File: config.mk
export PLATFORM = asap7
export DESIGN_NAME = queue_find_engine
export DESIGN_NICKNAME = d
export VERILOG_FILES = /design/src/rtl/qfind_pkg.sv /design/src/rtl/qfind_cmp.sv /design/src/rtl/queue_find_engine.sv
export SDC_FILE = /design/constraint.sdc
export NUM_CORES = 1
export LEC_CHECK = 0
export BUFFER_PORTS_ARGS = -buffer_cell BUFx2_ASAP7_75t_R
export CAP_MARGIN = 20
export CORE_ASPECT_RATIO = 0.75
export CORE_MARGIN = 1.2
export CORE_UTILIZATION = 60
export CORNER = BC
export DETAILED_ROUTE_END_ITERATION = 6
export GPL_TIMING_DRIVEN = 0
export PLACE_DENSITY = 0.8
export RECOVER_POWER = 25
export SYNTH_ARGS = -nofsm -noshare
export SYNTH_HDL_FRONTEND = slang
export SYNTH_HIERARCHICAL = 1
export SYNTH_MINIMUM_KEEP_SIZE = 0
export SYNTH_SLANG_ARGS = --single-unit
File: constraint.sdc
# times in ps, capacitances in fF
create_clock -name clk -period 1000 [get_ports clk]
set_input_delay 0 -clock clk [delete_from_list [all_inputs] [get_ports clk]]
set_output_delay 0 -clock clk [all_outputs]
set_load 0.5 [all_outputs]
File: src/rtl/qfind_pkg.sv
// Shared types for the queue find engine: compare modes, FSM states
// and the count-width helper.
package qfind_pkg;

    typedef enum logic [2:0] {
        MODE_EQ = 3'd0,
        MODE_NE = 3'd1,
        MODE_LT = 3'd2,
        MODE_GT = 3'd3,
        MODE_LE = 3'd4,
        MODE_GE = 3'd5
    } mode_e;

    typedef enum logic [1:0] {
        IDLE = 2'd0,
        SCAN = 2'd1,
        DONE = 2'd2
    } state_e;

    function automatic int cnt_w(input int depth);
        return $clog2(depth + 1);
    endfunction

endpackage

File: src/rtl/qfind_cmp.sv
// One search lane: unsigned predicate entry <op> key, gated by valid.
// Mode codes 6 and 7 never match.
module qfind_cmp
    import qfind_pkg::*;
#(
    parameter int WIDTH = 32
) (
    input  logic [WIDTH-1:0] entry,
    input  logic [WIDTH-1:0] key,
    input  logic [2:0]       mode,
    input  logic             valid,
    output logic             hit
);

    always_comb begin
        hit = 1'b0;
        case (mode)
            MODE_EQ: hit = (entry == key);
            MODE_NE: hit = (entry != key);
            MODE_LT: hit = (entry <  key);
            MODE_GT: hit = (entry >  key);
            MODE_LE: hit = (entry <= key);
            MODE_GE: hit = (entry >= key);
            default: hit = 1'b0;
        endcase
        if (!valid) hit = 1'b0;
    end

endmodule

File: src/rtl/queue_find_engine.sv
// Circular FIFO with a LANES-wide scanning find engine.
// Define QFIND_FIRST_LAST_EN to build first_idx/last_idx/any_found.
module queue_find_engine
    import qfind_pkg::*;
#(
    parameter int WIDTH = 32,
    parameter int DEPTH = 16,
    parameter int LANES = 2
) (
    input  logic                       clk,
    input  logic                       rst_n,
    input  logic                       push_valid,
    input  logic [WIDTH-1:0]           push_data,
    output logic                       push_ready,
    input  logic                       pop_en,
    output logic [WIDTH-1:0]           pop_data,
    output logic [cnt_w(DEPTH)-1:0]    size,
    output logic                       full,
    output logic                       empty,
    input  logic                       find_start,
    input  logic [2:0]                 find_mode,
    input  logic [WIDTH-1:0]           find_key,
`ifdef QFIND_FIRST_LAST_EN
    output logic [$clog2(DEPTH)-1:0]   first_idx,
    output logic [$clog2(DEPTH)-1:0]   last_idx,
    output logic                       any_found,
`endif
    output logic                       find_busy,
    output logic                       find_done,
    output logic [cnt_w(DEPTH)-1:0]    find_count
);

    localparam int CW = cnt_w(DEPTH);
    localparam int AW = $clog2(DEPTH);

    logic [WIDTH-1:0] mem [DEPTH];
    logic [AW-1:0]    rd_q, rd_d, wr_q, wr_d;
    logic [CW-1:0]    size_q, size_d;
    logic             push_ok, pop_ok;

    state_e           state_q;
    logic [CW-1:0]    n_q, pos_q, count_q, hits_cnt;
    logic [AW-1:0]    base_q;
    logic [WIDTH-1:0] key_q;
    logic [2:0]       mode_q;
    logic             busy_q, done_q;
    logic [LANES-1:0] hit;

    assign full       = (size_q == CW'(DEPTH));
    assign empty      = (size_q == '0);
    assign size       = size_q;
    assign push_ready = !full && !busy_q;
    assign pop_data   = empty ? '0 : mem[rd_q];
    assign find_busy  = busy_q;
    assign find_done  = done_q;
    assign find_count = count_q;

    // On empty, pop_ok is false, so push+pop degenerates to push only.
    assign push_ok = push_valid && !full && !busy_q;
    assign pop_ok  = pop_en && !empty && !busy_q;
    assign rd_d    = pop_ok ? rd_q + AW'(1) : rd_q;
    assign wr_d    = push_ok ? wr_q + AW'(1) : wr_q;
    assign size_d  = size_q + CW'(push_ok) - CW'(pop_ok);

    always_ff @(posedge clk) begin
        if (push_ok) mem[wr_q] <= push_data;
    end

    always_ff @(posedge clk or negedge rst_n) begin
        if (!rst_n) begin
            rd_q   <= '0;
            wr_q   <= '0;
            size_q <= '0;
        end else begin
            rd_q   <= rd_d;
            wr_q   <= wr_d;
            size_q <= size_d;
        end
    end

`ifdef QFIND_FIRST_LAST_EN
    logic [AW-1:0] lane_pos [LANES];
    logic [AW-1:0] first_q, first_d, last_q, last_d;
`endif

    for (genvar g = 0; g < LANES; g++) begin : g_lane
        logic [CW-1:0] p;
        logic [AW-1:0] a;
        assign p = pos_q + CW'(g);
        // Addressed from the snapshot base so positions stay queue-relative.
        assign a = base_q + p[AW-1:0];
`ifdef QFIND_FIRST_LAST_EN
        assign lane_pos[g] = p[AW-1:0];
`endif
        qfind_cmp #(.WIDTH(WIDTH)) u_cmp (
            .entry (mem[a]),
            .key   (key_q),
            .mode  (mode_q),
            .valid ((state_q == SCAN) && (p < n_q)),
            .hit   (hit[g])
        );
    end

    always_comb begin
        hits_cnt = '0;
        for (int l = 0; l < LANES; l++) hits_cnt = hits_cnt + CW'(hit[l]);
    end

`ifdef QFIND_FIRST_LAST_EN
    logic seen;
    always_comb begin
        first_d = first_q;
        last_d  = last_q;
        seen    = (count_q != '0);
        for (int l = 0; l < LANES; l++) begin
            if (hit[l]) begin
                if (!seen) first_d = lane_pos[l];
                seen   = 1'b1;
                last_d = lane_pos[l];
            end
        end
    end

    assign first_idx = first_q;
    assign last_idx  = last_q;
    assign any_found = (count_q != '0);
`endif

    always_ff @(posedge clk or negedge rst_n) begin
        if (!rst_n) begin
            state_q <= IDLE;
            n_q     <= '0;
            pos_q   <= '0;
            count_q <= '0;
            base_q  <= '0;
            key_q   <= '0;
            mode_q  <= '0;
            busy_q  <= 1'b0;
            done_q  <= 1'b0;
`ifdef QFIND_FIRST_LAST_EN
            first_q <= '0;
            last_q  <= '0;
`endif
        end else begin
            unique case (state_q)
                IDLE: begin
                    if (find_start) begin
                        n_q     <= size_q;
                        key_q   <= find_key;
                        mode_q  <= find_mode;
                        base_q  <= rd_q;
                        count_q <= '0;
                        pos_q   <= '0;
                        busy_q  <= 1'b1;
`ifdef QFIND_FIRST_LAST_EN
                        first_q <= '0;
                        last_q  <= '0;
`endif
                        if (size_q == '0) begin
                            state_q <= DONE;
                            done_q  <= 1'b1;
                        end else begin
                            state_q <= SCAN;
                        end
                    end
                end
                SCAN: begin
                    count_q <= count_q + hits_cnt;
                    pos_q   <= pos_q + CW'(LANES);
`ifdef QFIND_FIRST_LAST_EN
                    first_q <= first_d;
                    last_q  <= last_d;
`endif
                    if ((CW+1)'(pos_q) + (CW+1)'(LANES) >= (CW+1)'(n_q)) begin
                        state_q <= DONE;
                        done_q  <= 1'b1;
                    end
                end
                DONE: begin
                    state_q <= IDLE;
                    busy_q  <= 1'b0;
                    done_q  <= 1'b0;
                end
                default: begin
                    state_q <= IDLE;
                    busy_q  <= 1'b0;
                    done_q  <= 1'b0;
                end
            endcase
        end
    end

endmodule

# ---- Yosys cells after proc, flatten, opt, wreduce, memory -nomap -nowiden
# Memory sizes are Yosys's and may differ from the RTL's.
# Cells that the tools add are included.
dict set report totals {
  register_bits 71
  ramBits 512
  out_inout_bits 47
  elab_cells 89
  n_memories 1
}
# memory words word_bits read_ports rd_clocked_by_memory_dff wr line
set memory_table {}
lappend memory_table {mem 16 32 3 0 1 queue_find_engine.sv:36} ;# logic [WIDTH-1:0] mem [DEPTH];
dict set report op_classes {
  n_addsub 11
  order_cmp 11
  eq_ne 14
  muxes 20
  n_bitwise 1
  n_reduce_logical 19
}
# op count
set op_table {}
lappend op_table {{$eq A32 B32 Y1} 2}
lappend op_table {{$ge A32 B32 Y1} 2}
lappend op_table {{$gt A32 B32 Y1} 2}
lappend op_table {{$le A32 B32 Y1} 2}
lappend op_table {{$lt A32 B32 Y1} 2}
lappend op_table {{$ne A32 B32 Y1} 2}
lappend op_table {{$mux W32} 1}
lappend op_table {{$pmux W5 S2} 2}
lappend op_table {{$pmux W1 S6} 2}
lappend op_table {{$lt A5 B5 Y1} 2}
lappend op_table {{$add A4 B1 Y4 const B} 2}
lappend op_table {{$add A4 B4 Y4} 2}
lappend op_table {{$mux W1} 8}
lappend op_table {{$reduce_and A2 Y1} 4}
lappend op_table {{$logic_and A1 B1 Y1} 7}
lappend op_table {{$add A5 B2 Y6 const B} 1}
lappend op_table {{$eq A3 B2 Y1 const B} 2}
lappend op_table {{$eq A3 B3 Y1 const B} 2}
lappend op_table {{$ge A6 B5 Y1} 1}
lappend op_table {{$mux W2} 3}
lappend op_table {{$add A5 B1 Y5} 1}
lappend op_table {{$add A5 B1 Y5 const B} 1}
lappend op_table {{$add A5 B2 Y5} 1}
lappend op_table {{$add A5 B2 Y5 const B} 1}
lappend op_table {{17 further kinds} 21}

# ---- Depth between registers and ports, before layout
# Gate-level depths: netlist of the first run.
# An unclocked memory read counts as a cell.
dict set report depth {
  word_depth 9
  depth_mapped 26
  ltp_nobuf 19
}

# ---- Cells and area by module
# Netlist of the first run, hierarchy kept.
# mod n_inst cells_each area_each_um2
set modules_own_cells {}
lappend modules_own_cells {queue_find_engine 1 4841 560.441}
lappend modules_own_cells {qfind_cmp 2 129 13.064}

# ---- Worst setup path before layout of the first run
# No wires, ideal clock.
dict set report synth_path {
  path_type {reg2reg}
  start {register base_q[0]}
  end {register count_q[4], in the netlist find_count[4]}
  t_arrival_ps 634.3
  required_ps 985.0
  slack_ps 350.7
  path_stages_with_launch 27
  path_buffers 8
  period_less_slack_ps 649.3
  path_cell_list {DFFASRHQNx1 > BUFx2 > BUFx2 > BUFx2 > BUFx2 > FAx1 > BUFx2 > BUFx2 > BUFx2 > BUFx2 > AO21x1 > AO21x1 > OA21x2 > AO21x1 > XNOR2x1 > OA211x2 > OA211x2 > AND4x2 > OA211x2 > OR4x1 > AND5x1 > OR5x1 > FAx1 > OR3x1 > NOR2x1 > OA211x2 > AOI21x1}
}
dict set report synth_via {
  elab_chain_cells 8
}
# item line
set synth_rtl {}
lappend synth_rtl {{start, declared} queue_find_engine.sv:43} ;# logic [AW-1:0] base_q;
lappend synth_rtl {{start signal, assigned} queue_find_engine.sv:151} ;# base_q <= rd_q;
lappend synth_rtl {{$add A4 B4 Y4 (*)} queue_find_engine.sv:91} ;# assign a = base_q + p[AW-1:0];
lappend synth_rtl {{$mem_v2 Z16 W32 (*)} --}
lappend synth_rtl {{$ge A32 B32 Y1 (tied with other cells)} qfind_cmp.sv:23} ;# MODE_GE: hit = (entry >= key);
lappend synth_rtl {{$pmux W1 S6 (*)} qfind_cmp.sv:17} ;# case (mode)
lappend synth_rtl {{$mux W1 (*)} qfind_cmp.sv:26} ;# if (!valid) hit = 1'b0;
lappend synth_rtl {{net hit[1]} queue_find_engine.sv:47} ;# logic [LANES-1:0] hit;
lappend synth_rtl {{$add A1 B1 Y2 (*)} queue_find_engine.sv:106} ;# for (int l = 0; l < LANES; l++) hits_cnt = hits_cnt + CW'(hit[l]);
lappend synth_rtl {{$add A5 B2 Y5 (*)} queue_find_engine.sv:168} ;# count_q <= count_q + hits_cnt;
lappend synth_rtl {{$pmux W5 S2 (*)} queue_find_engine.sv:145} ;# unique case (state_q)
lappend synth_rtl {{end signal, assigned} queue_find_engine.sv:168}
lappend synth_rtl {{end, declared} queue_find_engine.sv:42} ;# logic [CW-1:0] n_q, pos_q, count_q, hits_cnt;
# Mark *: on every way through the listed nets, which the timed path passes. The rest lies on a longest branch.
# A chain may end at the register's enable or synchronous reset.

# ---- Worst setup path after layout of the first run
# Ends and elaborated chain as after synthesis.

==> out/qor.json, run 1 <==
{
  "outcome": {
    "run_status": "finished, violations left",
    "violations_in_the_final_reports": "max-slew violations"
  },
  "layout": {
    "area_delta_synth_final_pct": 11.3,
    "multi_input_area_sq_um": 350,
    "layout.cells.most_common": "NAND2x1_ASAP7_75t_R",
    "antenna_diode_count": 0,
    "finish.net_count": 5864,
    "layout.cells.most_common_list": "NAND2x1_ASAP7_75t_R (1143), BUFx2_ASAP7_75t_R (975), OA211x2_ASAP7_75t_R (769), INVx1_ASAP7_75t_R (530), OA21x2_ASAP7_75t_R (522)",
    "finalInstanceArea_sq_um": 653,
    "share_of_cells_above_drive_strength_1_pct": 44.3,
    "sequential_area_sq_um": 176,
    "fillerInstances": 5233
  },
  "floorplan": {
    "boundaryPins": 119,
    "floorplan.initialDensity_pct": 60.9,
    "floorplan.core_area_sq_um": 963,
    "placement_rows": 99,
    "design.die.area_sq_um": 1130,
    "dieWidth_microns": 38.5,
    "die_height_microns": 29.5
  },
  "yosys": {
    "synthesis.area_per_instance_sq_um": 0.115,
    "syn-cell-area_sq_um": 587,
    "async_reset_ff_share_pct": 12.0,
    "synth.ff_latch_count": 582,
    "synth_cells": 5099,
    "dominantRegCellSynth": "DFFHQNx1_ASAP7_75t_R",
    "ys.warnings.count": 34,
    "yosysSeqAreaShare_pct": 30.0,
    "synth_cell_types": 45
  },
  "routing": {
    "routed_wirelength_microns": 24600,
    "detailedRoute.firstPassIterationCount": 5,
    "num_vias": 58100,
    "post_drt_wl_per_cell_microns": 4.05,
    "ant_nets": 0,
    "vias_per_cell": 9.58,
    "drc": 0,
    "drt_iter0_markers": 2077
  },
  "worst_hold_path": {
    "whs_path_depth": 8,
    "timing.hold.worst.class": "input pin to flop"
  },
  "timing": {
    "whs_ps": 2.20,
    "clock_skew_ps": 15.9,
    "final_setup_viols": 0,
    "finalMaxSlewViolations": 23,
    "min_period_over_period_pct": 82.0,
    "final-hold-violation-count": 0,
    "layout_min_cycle_time_ps": 820,
    "fmax_mhz": 1220,
    "worst_slew_pin_slew_ps": 346,
    "rsz0062_at_grt": "false",
    "finalWorstSetupSlack_ps": 180,
    "setup_total_negative_slack_ps": 0,
    "worst_slew_margin_rel_pct": -8.20
  },
  "worst_setup_path": {
    "cp_data_arrival_time_ps": 892,
    "worst_r2r_path_depth": 26,
    "critPathRequiredTime_ps": 1073,
    "end_kind": "flop",
    "critical_path.startpoint_type": "flop",
    "critical_path_peak_fanout": 10,
    "class_of_the_most_critical_setup_path": "flop to flop"
  },
  "flow_run": {
    "max_cap_violations": 0
  },
  "cts": {
    "cts_tree": "done",
    "numCtsBuffers": 30,
    "clk_path_buf_depth": 3,
    "clk_pin_slew_worst_paths_ps": 19,
    "tritoncts_num_sinks": 582,
    "clkLatencyLatePin_ps": 89,
    "htree_levels": 1,
    "post_cts.repair.setup_buffers": 0,
    "ctsRootBufferMaster": "BUFx8_ASAP7_75t_R"
  },
  "placed_design": {
    "detailed_place.area_sq_um": 605,
    "port_buffers": 117,
    "detailed_place_hpwl_microns": 16900,
    "globalplace.congestion": 0.750,
    "place_ws_ps": 216
  },
  "global_routing": {
    "grtUsageTotal_pct": 24.6,
    "number_of_global_route_vias_before_repair": 48100,
    "global_route_wire_length_before_repair_microns": 32500,
    "grt_remaining_overflow": 0,
    "grt_start_max_net_pins": 71
  }
}
## cells by family after synthesis
logic type	after synthesis	share of synthesized area, %
other cells	1	0.00746
fa+ha+maj	21	0.519
xor+xnor	63	1.76
compound gates	1620	29.7
flops	582	30.0
simple gates	1818	27.7
buf+inv	994	10.4
## worst max-delay path, cell delays in order, from the launching register on
cell	delay, ps
DFFASRHQNx1_ASAP7_75t_R	60
BUFx2_ASAP7_75t_R	37
BUFx2_ASAP7_75t_R	35
BUFx2_ASAP7_75t_R	34
BUFx2_ASAP7_75t_R	24
FAx1_ASAP7_75t_R	38
BUFx2_ASAP7_75t_R	29
BUFx2_ASAP7_75t_R	33
BUFx2_ASAP7_75t_R	37
BUFx2_ASAP7_75t_R	38
AO21x1_ASAP7_75t_R	21
AO21x1_ASAP7_75t_R	16
OA21x2_ASAP7_75t_R	17
AO21x1_ASAP7_75t_R	19
XNOR2x1_ASAP7_75t_R	16
OA211x2_ASAP7_75t_R	29
OA211x2_ASAP7_75t_R	33
AND4x2_ASAP7_75t_R	24
OA211x2_ASAP7_75t_R	36
OR4x1_ASAP7_75t_R	35
AND5x1_ASAP7_75t_R	24
OR5x1_ASAP7_75t_R	36
FAx1_ASAP7_75t_R	31
OR3x1_ASAP7_75t_R	28
NOR2x1_ASAP7_75t_R	9
OA211x2_ASAP7_75t_R	25
AOI21x1_ASAP7_75t_R	9
## metal layers
layer  routed length, microns  vias up  global-route usage, %
M1                          -    18700                      -
M2                       6320    29300                   49.9
M3                      10100     8050                   44.4
M4                       5940     1696                   17.6
M5                       1670      296                   9.12
M6                        439       33                   1.68
M7                         81        -                  0.640
## area by class of cell
cell class	count	share of cell area, %
Clock buffer	50	2.02
Sequential cell	582	26.9
Tap cell	248	1.11
Clock inverter	6	0.118
Inverter	531	3.57
Buffer	463	5.64
Timing Repair Buffer	588	6.57
Tie cell	70	0.469
Multi-Input combinational cell	3522	53.6
## per-stage QoR
stage	cells	util, %
CTS	6059	67.9
global route	6060	67.8
detailed placement	5533	62.9
global placement	5533	62.9
finish	6060	67.8
floorplan	5168	-
## registers in the layout, indices dropped and copies added (netlist names)
signal / cells
base_q: 4
find_busy: 1
find_count: 5
find_done: 1
key_q: 32
mem: 512
mode_q: 3
n_q: 5
pos_q: 4
rd_q: 4
size: 5
state_q: 2
wr_q: 4
## cell usage after synthesis (2+ instances only)
library cell / number / area, sq um
AOI22x1_ASAP7_75t_R: 9 / 1.31
XOR2x2_ASAP7_75t_R: 3 / 0.481
OR3x1_ASAP7_75t_R: 226 / 19.8
DFFHQNx1_ASAP7_75t_R: 512 / 149
BUFx12f_ASAP7_75t_R: 3 / 0.787
OAI21x1_ASAP7_75t_R: 5 / 0.583
AND5x2_ASAP7_75t_R: 2 / 0.583
BUFx6f_ASAP7_75t_R: 21 / 3.06
NAND2x1_ASAP7_75t_R: 1142 / 99.9
OR5x1_ASAP7_75t_R: 39 / 4.55
OA21x2_ASAP7_75t_R: 522 / 53.3
AO221x1_ASAP7_75t_R: 3 / 0.437
BUFx3_ASAP7_75t_R: 63 / 5.51
NOR2x1_ASAP7_75t_R: 130 / 11.4
AND4x1_ASAP7_75t_R: 7 / 0.714
INVx1_ASAP7_75t_R: 529 / 23.1
AND3x1_ASAP7_75t_R: 98 / 8.57
AO21x1_ASAP7_75t_R: 286 / 25.0
AND2x2_ASAP7_75t_R: 96 / 8.40
BUFx2_ASAP7_75t_R: 356 / 26.0
OA211x2_ASAP7_75t_R: 769 / 89.7
AO22x1_ASAP7_75t_R: 14 / 1.84
NAND3x1_ASAP7_75t_R: 2 / 0.321
OR4x1_ASAP7_75t_R: 53 / 5.41
AND5x1_ASAP7_75t_R: 9 / 1.05
BUFx4f_ASAP7_75t_R: 20 / 2.33
OAI22x1_ASAP7_75t_R: 2 / 0.292
XNOR2x1_ASAP7_75t_R: 16 / 2.80
AND4x2_ASAP7_75t_R: 2 / 0.233
FAx1_ASAP7_75t_R: 4 / 0.816
AOI221x1_ASAP7_75t_R: 4 / 0.816
MAJx2_ASAP7_75t_R: 17 / 2.23
OR2x2_ASAP7_75t_R: 8 / 0.700
XNOR2x2_ASAP7_75t_R: 44 / 7.06
DFFASRHQNx1_ASAP7_75t_R: 70 / 26.5
AOI21x1_ASAP7_75t_R: 4 / 0.467
## path summary, 6_finish.rpt
path / startpoint / endpoint / slack (ps)
max: base_q[0]$_DFFE_PN0P_ / find_count[4]$_DFFE_PN0P_ / 180
min: push_data[15] / mem[14][15]$_DFFE_PP_ / 2
max reg2reg: base_q[0]$_DFFE_PN0P_ / find_count[4]$_DFFE_PN0P_ / 180
min reg2reg: find_count[4]$_DFFE_PN0P_ / find_count[4]$_DFFE_PN0P_ / 42
max in group asynchronous: rst_n / key_q[22]$_DFFE_PN0P_ / 856
min in group asynchronous: rst_n / wr_q[2]$_DFFE_PN0P_ / 33
## timing repair
action | 4_1_cts | 5_1_grt
endpoints found under the hold margin | 648 | 2
setup endpoints to repair | 0 | 0
hold buffers | 470 | 1
Power of run 1 is not shown: default switching activity piles up to over one toggle a cycle in this logic, so the estimate is an artifact.
==> inputs of run 2 (changes only) <==
ABC_AREA = 1   (was not set)
clock period = 845 ps   (was 1000 ps; I/O delays follow)
==> out/qor.json, run 2 <==
{
  "outcome": {
    "run_status": "complete, no violations"
  },
  "yosys": {
    "synth_cells": {"value": 6557, "change": "+29%"},
    "async_reset_ff_share": {"value": 12.0, "unit": "%", "change": "unchanged"},
    "yosysTopAreaCell": "DFFHQNx1_ASAP7_75t_R",
    "synth.ff_latch_count": {"value": 582, "change": "unchanged"},
    "yosysTopAreaCellShare": {"value": 20.4, "unit": "%", "change": "-5.1 points"},
    "ys.warnings.count": {"value": 34, "change": "unchanged"},
    "dominantRegCellSynth": "DFFHQNx1_ASAP7_75t_R",
    "synth_cell_types": {"value": 39, "change": "-13%"},
    "yosysSeqAreaShare": {"value": 24.0, "unit": "%", "change": "-6.0 points"},
    "syn-cell-area": {"value": 732, "unit": "sq um", "change": "+25%"},
    "synth.area.top_cells": "DFFHQNx1_ASAP7_75t_R (20%), OA21x2_ASAP7_75t_R (12%), NAND2x1_ASAP7_75t_R (10%), AO21x1_ASAP7_75t_R (9.6%), AOI21x1_ASAP7_75t_R (7.2%)",
    "ys_top_cells_by_count": "OA21x2_ASAP7_75t_R (874), NAND2x1_ASAP7_75t_R (860), AO21x1_ASAP7_75t_R (804), INVx1_ASAP7_75t_R (781), NOR2x1_ASAP7_75t_R (585)",
    "synthesis.area_per_instance": {"value": 0.112, "unit": "sq um", "change": "-2.9%"},
    "cell_with_the_most_instances_after_synthesis": "OA21x2_ASAP7_75t_R"
  },
  "timing": {
    "layout_min_cycle_time": {"value": 758, "unit": "ps", "change": "-61.9 ps"},
    "worst_slew_pin_slew": {"value": 300, "unit": "ps", "change": "-46.4 ps"},
    "fmax": {"value": 1320, "unit": "MHz", "change": "+8.2%"},
    "final-hold-violation-count": {"value": 0, "change": "unchanged"},
    "min_period_over_period": {"value": 89.7, "unit": "%", "change": "+7.7 points"},
    "final_setup_viols": {"value": 0, "change": "unchanged"},
    "rsz0062_at_grt": "false",
    "finalMaxSlewViolations": {"value": 0, "change": "-100%"},
    "worst_slew_margin_rel": {"value": 6.30, "unit": "%", "change": "+15 points"},
    "setup_total_negative_slack": {"value": 0, "unit": "ps", "change": "unchanged"},
    "clock_skew": {"value": 10.8, "unit": "ps", "change": "-5.05 ps"}
  },
  "floorplan": {
    "die_height": {"value": 32.7, "unit": "microns", "change": "+11%"},
    "placement_rows": {"value": 111, "change": "+12%"},
    "boundaryPins": {"value": 119, "change": "unchanged"},
    "dieWidth": {"value": 42.7, "unit": "microns", "change": "+11%"},
    "floorplan.initialDensity": {"value": 60.6, "unit": "%", "change": "-0.28 points"},
    "design.die.area": {"value": 1400, "unit": "sq um", "change": "+23%"},
    "floorplan.core_area": {"value": 1210, "unit": "sq um", "change": "+25%"}
  },
  "routing": {
    "ant_nets": {"value": 0, "change": "unchanged"},
    "m4RoutedLength": {"value": 5770, "unit": "microns", "change": "-2.9%"},
    "m3_length": {"value": 11000, "unit": "microns", "change": "+9.3%"},
    "drt_iter0_markers": {"value": 1362, "change": "-34%"},
    "drt-m2-wl": {"value": 7460, "unit": "microns", "change": "+18%"},
    "vias_per_cell": {"value": 8.61, "change": "-10%"},
    "detailedRoute.firstPassIterationCount": {"value": 5, "change": "unchanged"},
    "drc": {"value": 0, "change": "unchanged"},
    "post_drt_wl_per_cell": {"value": 3.40, "unit": "microns", "change": "-16%"},
    "num_vias": {"value": 64900, "change": "+12%"},
    "routed_wirelength": {"value": 25600, "unit": "microns", "change": "+4.2%"}
  },
  "layout": {
    "layout.cells.most_common": "BUFx2_ASAP7_75t_R",
    "biggest_register": "mem",
    "layout.cells.most_common_list": "BUFx2_ASAP7_75t_R (1039), OA21x2_ASAP7_75t_R (874), NAND2x1_ASAP7_75t_R (862), AO21x1_ASAP7_75t_R (804), INVx1_ASAP7_75t_R (785)",
    "sequential_area": {"value": 176, "unit": "sq um", "change": "unchanged"},
    "largest_reg_flops": {"value": 512, "change": "unchanged"},
    "layout_top_registers": "mem: 512 flops, key_q: 32 flops",
    "share_of_cells_above_drive_strength_1": {"value": 32.7, "unit": "%", "change": "-12 points"},
    "fillerInstances": {"value": 6719, "change": "+28%"},
    "antenna_diode_count": {"value": 0, "change": "unchanged"},
    "finish.net_count": {"value": 7313, "change": "+25%"},
    "multi_input_area": {"value": 477, "unit": "sq um", "change": "+36%"},
    "area_delta_synth_final_pct": 8.97
  },
  "global_routing": {
    "grt_remaining_overflow": {"value": 0, "change": "unchanged"},
    "global_route_wire_length_before_repair": {"value": 35200, "unit": "microns", "change": "+8.2%"},
    "grt_start_max_net_pins": {"value": 71, "change": "unchanged"},
    "number_of_global_route_vias_before_repair": {"value": 54500, "change": "+13%"},
    "grtUsageTotal": {"value": 21.1, "unit": "%", "change": "-3.5 points"}
  },
  "worst_setup_path": {
    "end_kind": "flop",
    "critical_path_peak_fanout": {"value": 10, "change": "unchanged"},
    "class_of_the_most_critical_setup_path": "flop to flop",
    "path_common_cell": "BUFx2_ASAP7_75t_R",
    "worst_path_max_delay_cell": "FAx1_ASAP7_75t_R",
    "critical_path.startpoint_type": "flop",
    "critical_path.top_delay_family": "buffers and inverters",
    "cp_slowest_stage_delay": {"value": 59, "unit": "ps", "change": "about the same"},
    "critPathRequiredTime": {"value": 912, "unit": "ps", "change": "-161 ps"},
    "cp_data_arrival_time": {"value": 825, "unit": "ps", "change": "-68 ps"},
    "critPathBufInv": {"value": 10, "change": "+2"}
  },
  "cts": {
    "clkLatencyLatePin": {"value": 89, "unit": "ps", "change": "about the same"},
    "cts_tree": "done",
    "clk_pin_slew_worst_paths": {"value": 21, "unit": "ps", "change": "+2 ps"},
    "clk_path_buf_depth": {"value": 3, "change": "unchanged"},
    "post_cts.repair.setup_buffers": {"value": 0, "change": "unchanged"},
    "ctsHoldBuffers": {"value": 492, "change": "+4.7%"},
    "ctsRootBufferMaster": "BUFx8_ASAP7_75t_R",
    "numCtsBuffers": {"value": 31, "change": "+3.3%"},
    "tritoncts_num_sinks": {"value": 582, "change": "unchanged"},
    "htree_levels": {"value": 1, "change": "unchanged"}
  },
  "placed_design": {
    "port_buffers": {"value": 86, "change": "-26%"},
    "detailed_place_hpwl": {"value": 19800, "unit": "microns", "change": "+17%"},
    "globalplace.congestion": {"value": 0.709, "change": "-5.5%"}
  },
  "worst_hold_path": {
    "timing.hold.worst.class": "input pin to flop"
  },
  "flow_run": {
    "max_cap_violations": {"value": 0, "change": "unchanged"}
  }
}
run 2: cell count changes in the layout (fill, tap and decap cells not counted), moves of 64 or more:
cell / change
OA21x2_ASAP7_75t_R: +352
INVx1_ASAP7_75t_R: +255
OAI21x1_ASAP7_75t_R: +239
AO21x1_ASAP7_75t_R: +518
OA211x2_ASAP7_75t_R: -768
NAND2x2_ASAP7_75t_R: +200
BUFx2_ASAP7_75t_R: +64
NOR2x1_ASAP7_75t_R: +456
AND3x1_ASAP7_75t_R: -90
NOR3x1_ASAP7_75t_R: +225
AOI21x1_ASAP7_75t_R: +450
NAND2x1_ASAP7_75t_R: -281
AND2x2_ASAP7_75t_R: -81
run 2: path summary, 6_finish.rpt:
kind | startpoint | end | slack, ps | cells after the start
worst max-delay path | base_q[0]$_DFFE_PN0P_ | find_count[4]$_DFFE_PN0P_ | 87 | 30
worst min-delay path | push_data[2] | mem[2][2]$_DFFE_PP_ | 6 | 8
worst max register to register | base_q[0]$_DFFE_PN0P_ | find_count[4]$_DFFE_PN0P_ | 87 | 30
worst min register to register | mem[12][30]$_DFFE_PP_ | mem[12][30]$_DFFE_PP_ | 47 | 3
max in group asynchronous | rst_n | key_q[5]$_DFFE_PN0P_ | 715 | 9
min in group asynchronous | rst_n | key_q[26]$_DFFE_PN0P_ | 43 | 9
run 2: per-stage QoR:
stage	setup slack [ps]	instances	area (sq um)	util [%]	hold WS, ps
6_report	87.3	7537	798	66.1	6.27
5_1_grt	77.2	7537	798	66.1	4.86
4_1_cts	105	7537	798	66.1	1.10
3_5_place_dp	115	6990	750	62.1	15.0
3_3_place_gp	120	6990	750	62.1	14.9
2_1_floorplan	277	6626	735	-	-16.9
run 2: metal layers:
metal  share of wire, %  track usage, %  up-vias
M1                    -               -    22500
M3                   43            39.2     7633
M4                   23            11.9      970
M2                   29            47.9    33600
M7                    0               0        -
M5                  4.1            4.79      170
M6                 0.96           0.106        2
run 2: area by class of cell:
| type | count | share of cell area (%) |
|---|---|---|
| repair buffers | 578 | 5.29 |
| clock inverters | 10 | 0.135 |
| inverters | 794 | 4.38 |
| tie cells | 70 | 0.384 |
| multi-input cells | 4633 | 59.8 |
| well taps | 278 | 1.02 |
| clock buffers | 45 | 1.47 |
| plain buffers | 547 | 5.50 |
| flip-flops and latches | 582 | 22.0 |
run 2: tightest hold or removal path: cells and delay by family:
| family | cells | cell delay [ps] |
|---|---|---|
| buffers and inverters | 6 | 82 |
| and+or+nand+nor | 2 | 22 |
run 2: cell families after synthesis:
family,Yosys count,share of synthesized area (%)
XOR/XNOR,102,2.27
adder cells (fa/ha/maj),6,0.147
buffers and inverters,1341,10.8
AND/OR/NAND/NOR,2136,29.6
flip-flops,582,24.0
other,1,0.00597
AO/OA/AOI/OAI,2389,33.1
Power of run 2 is left out for the same reason.
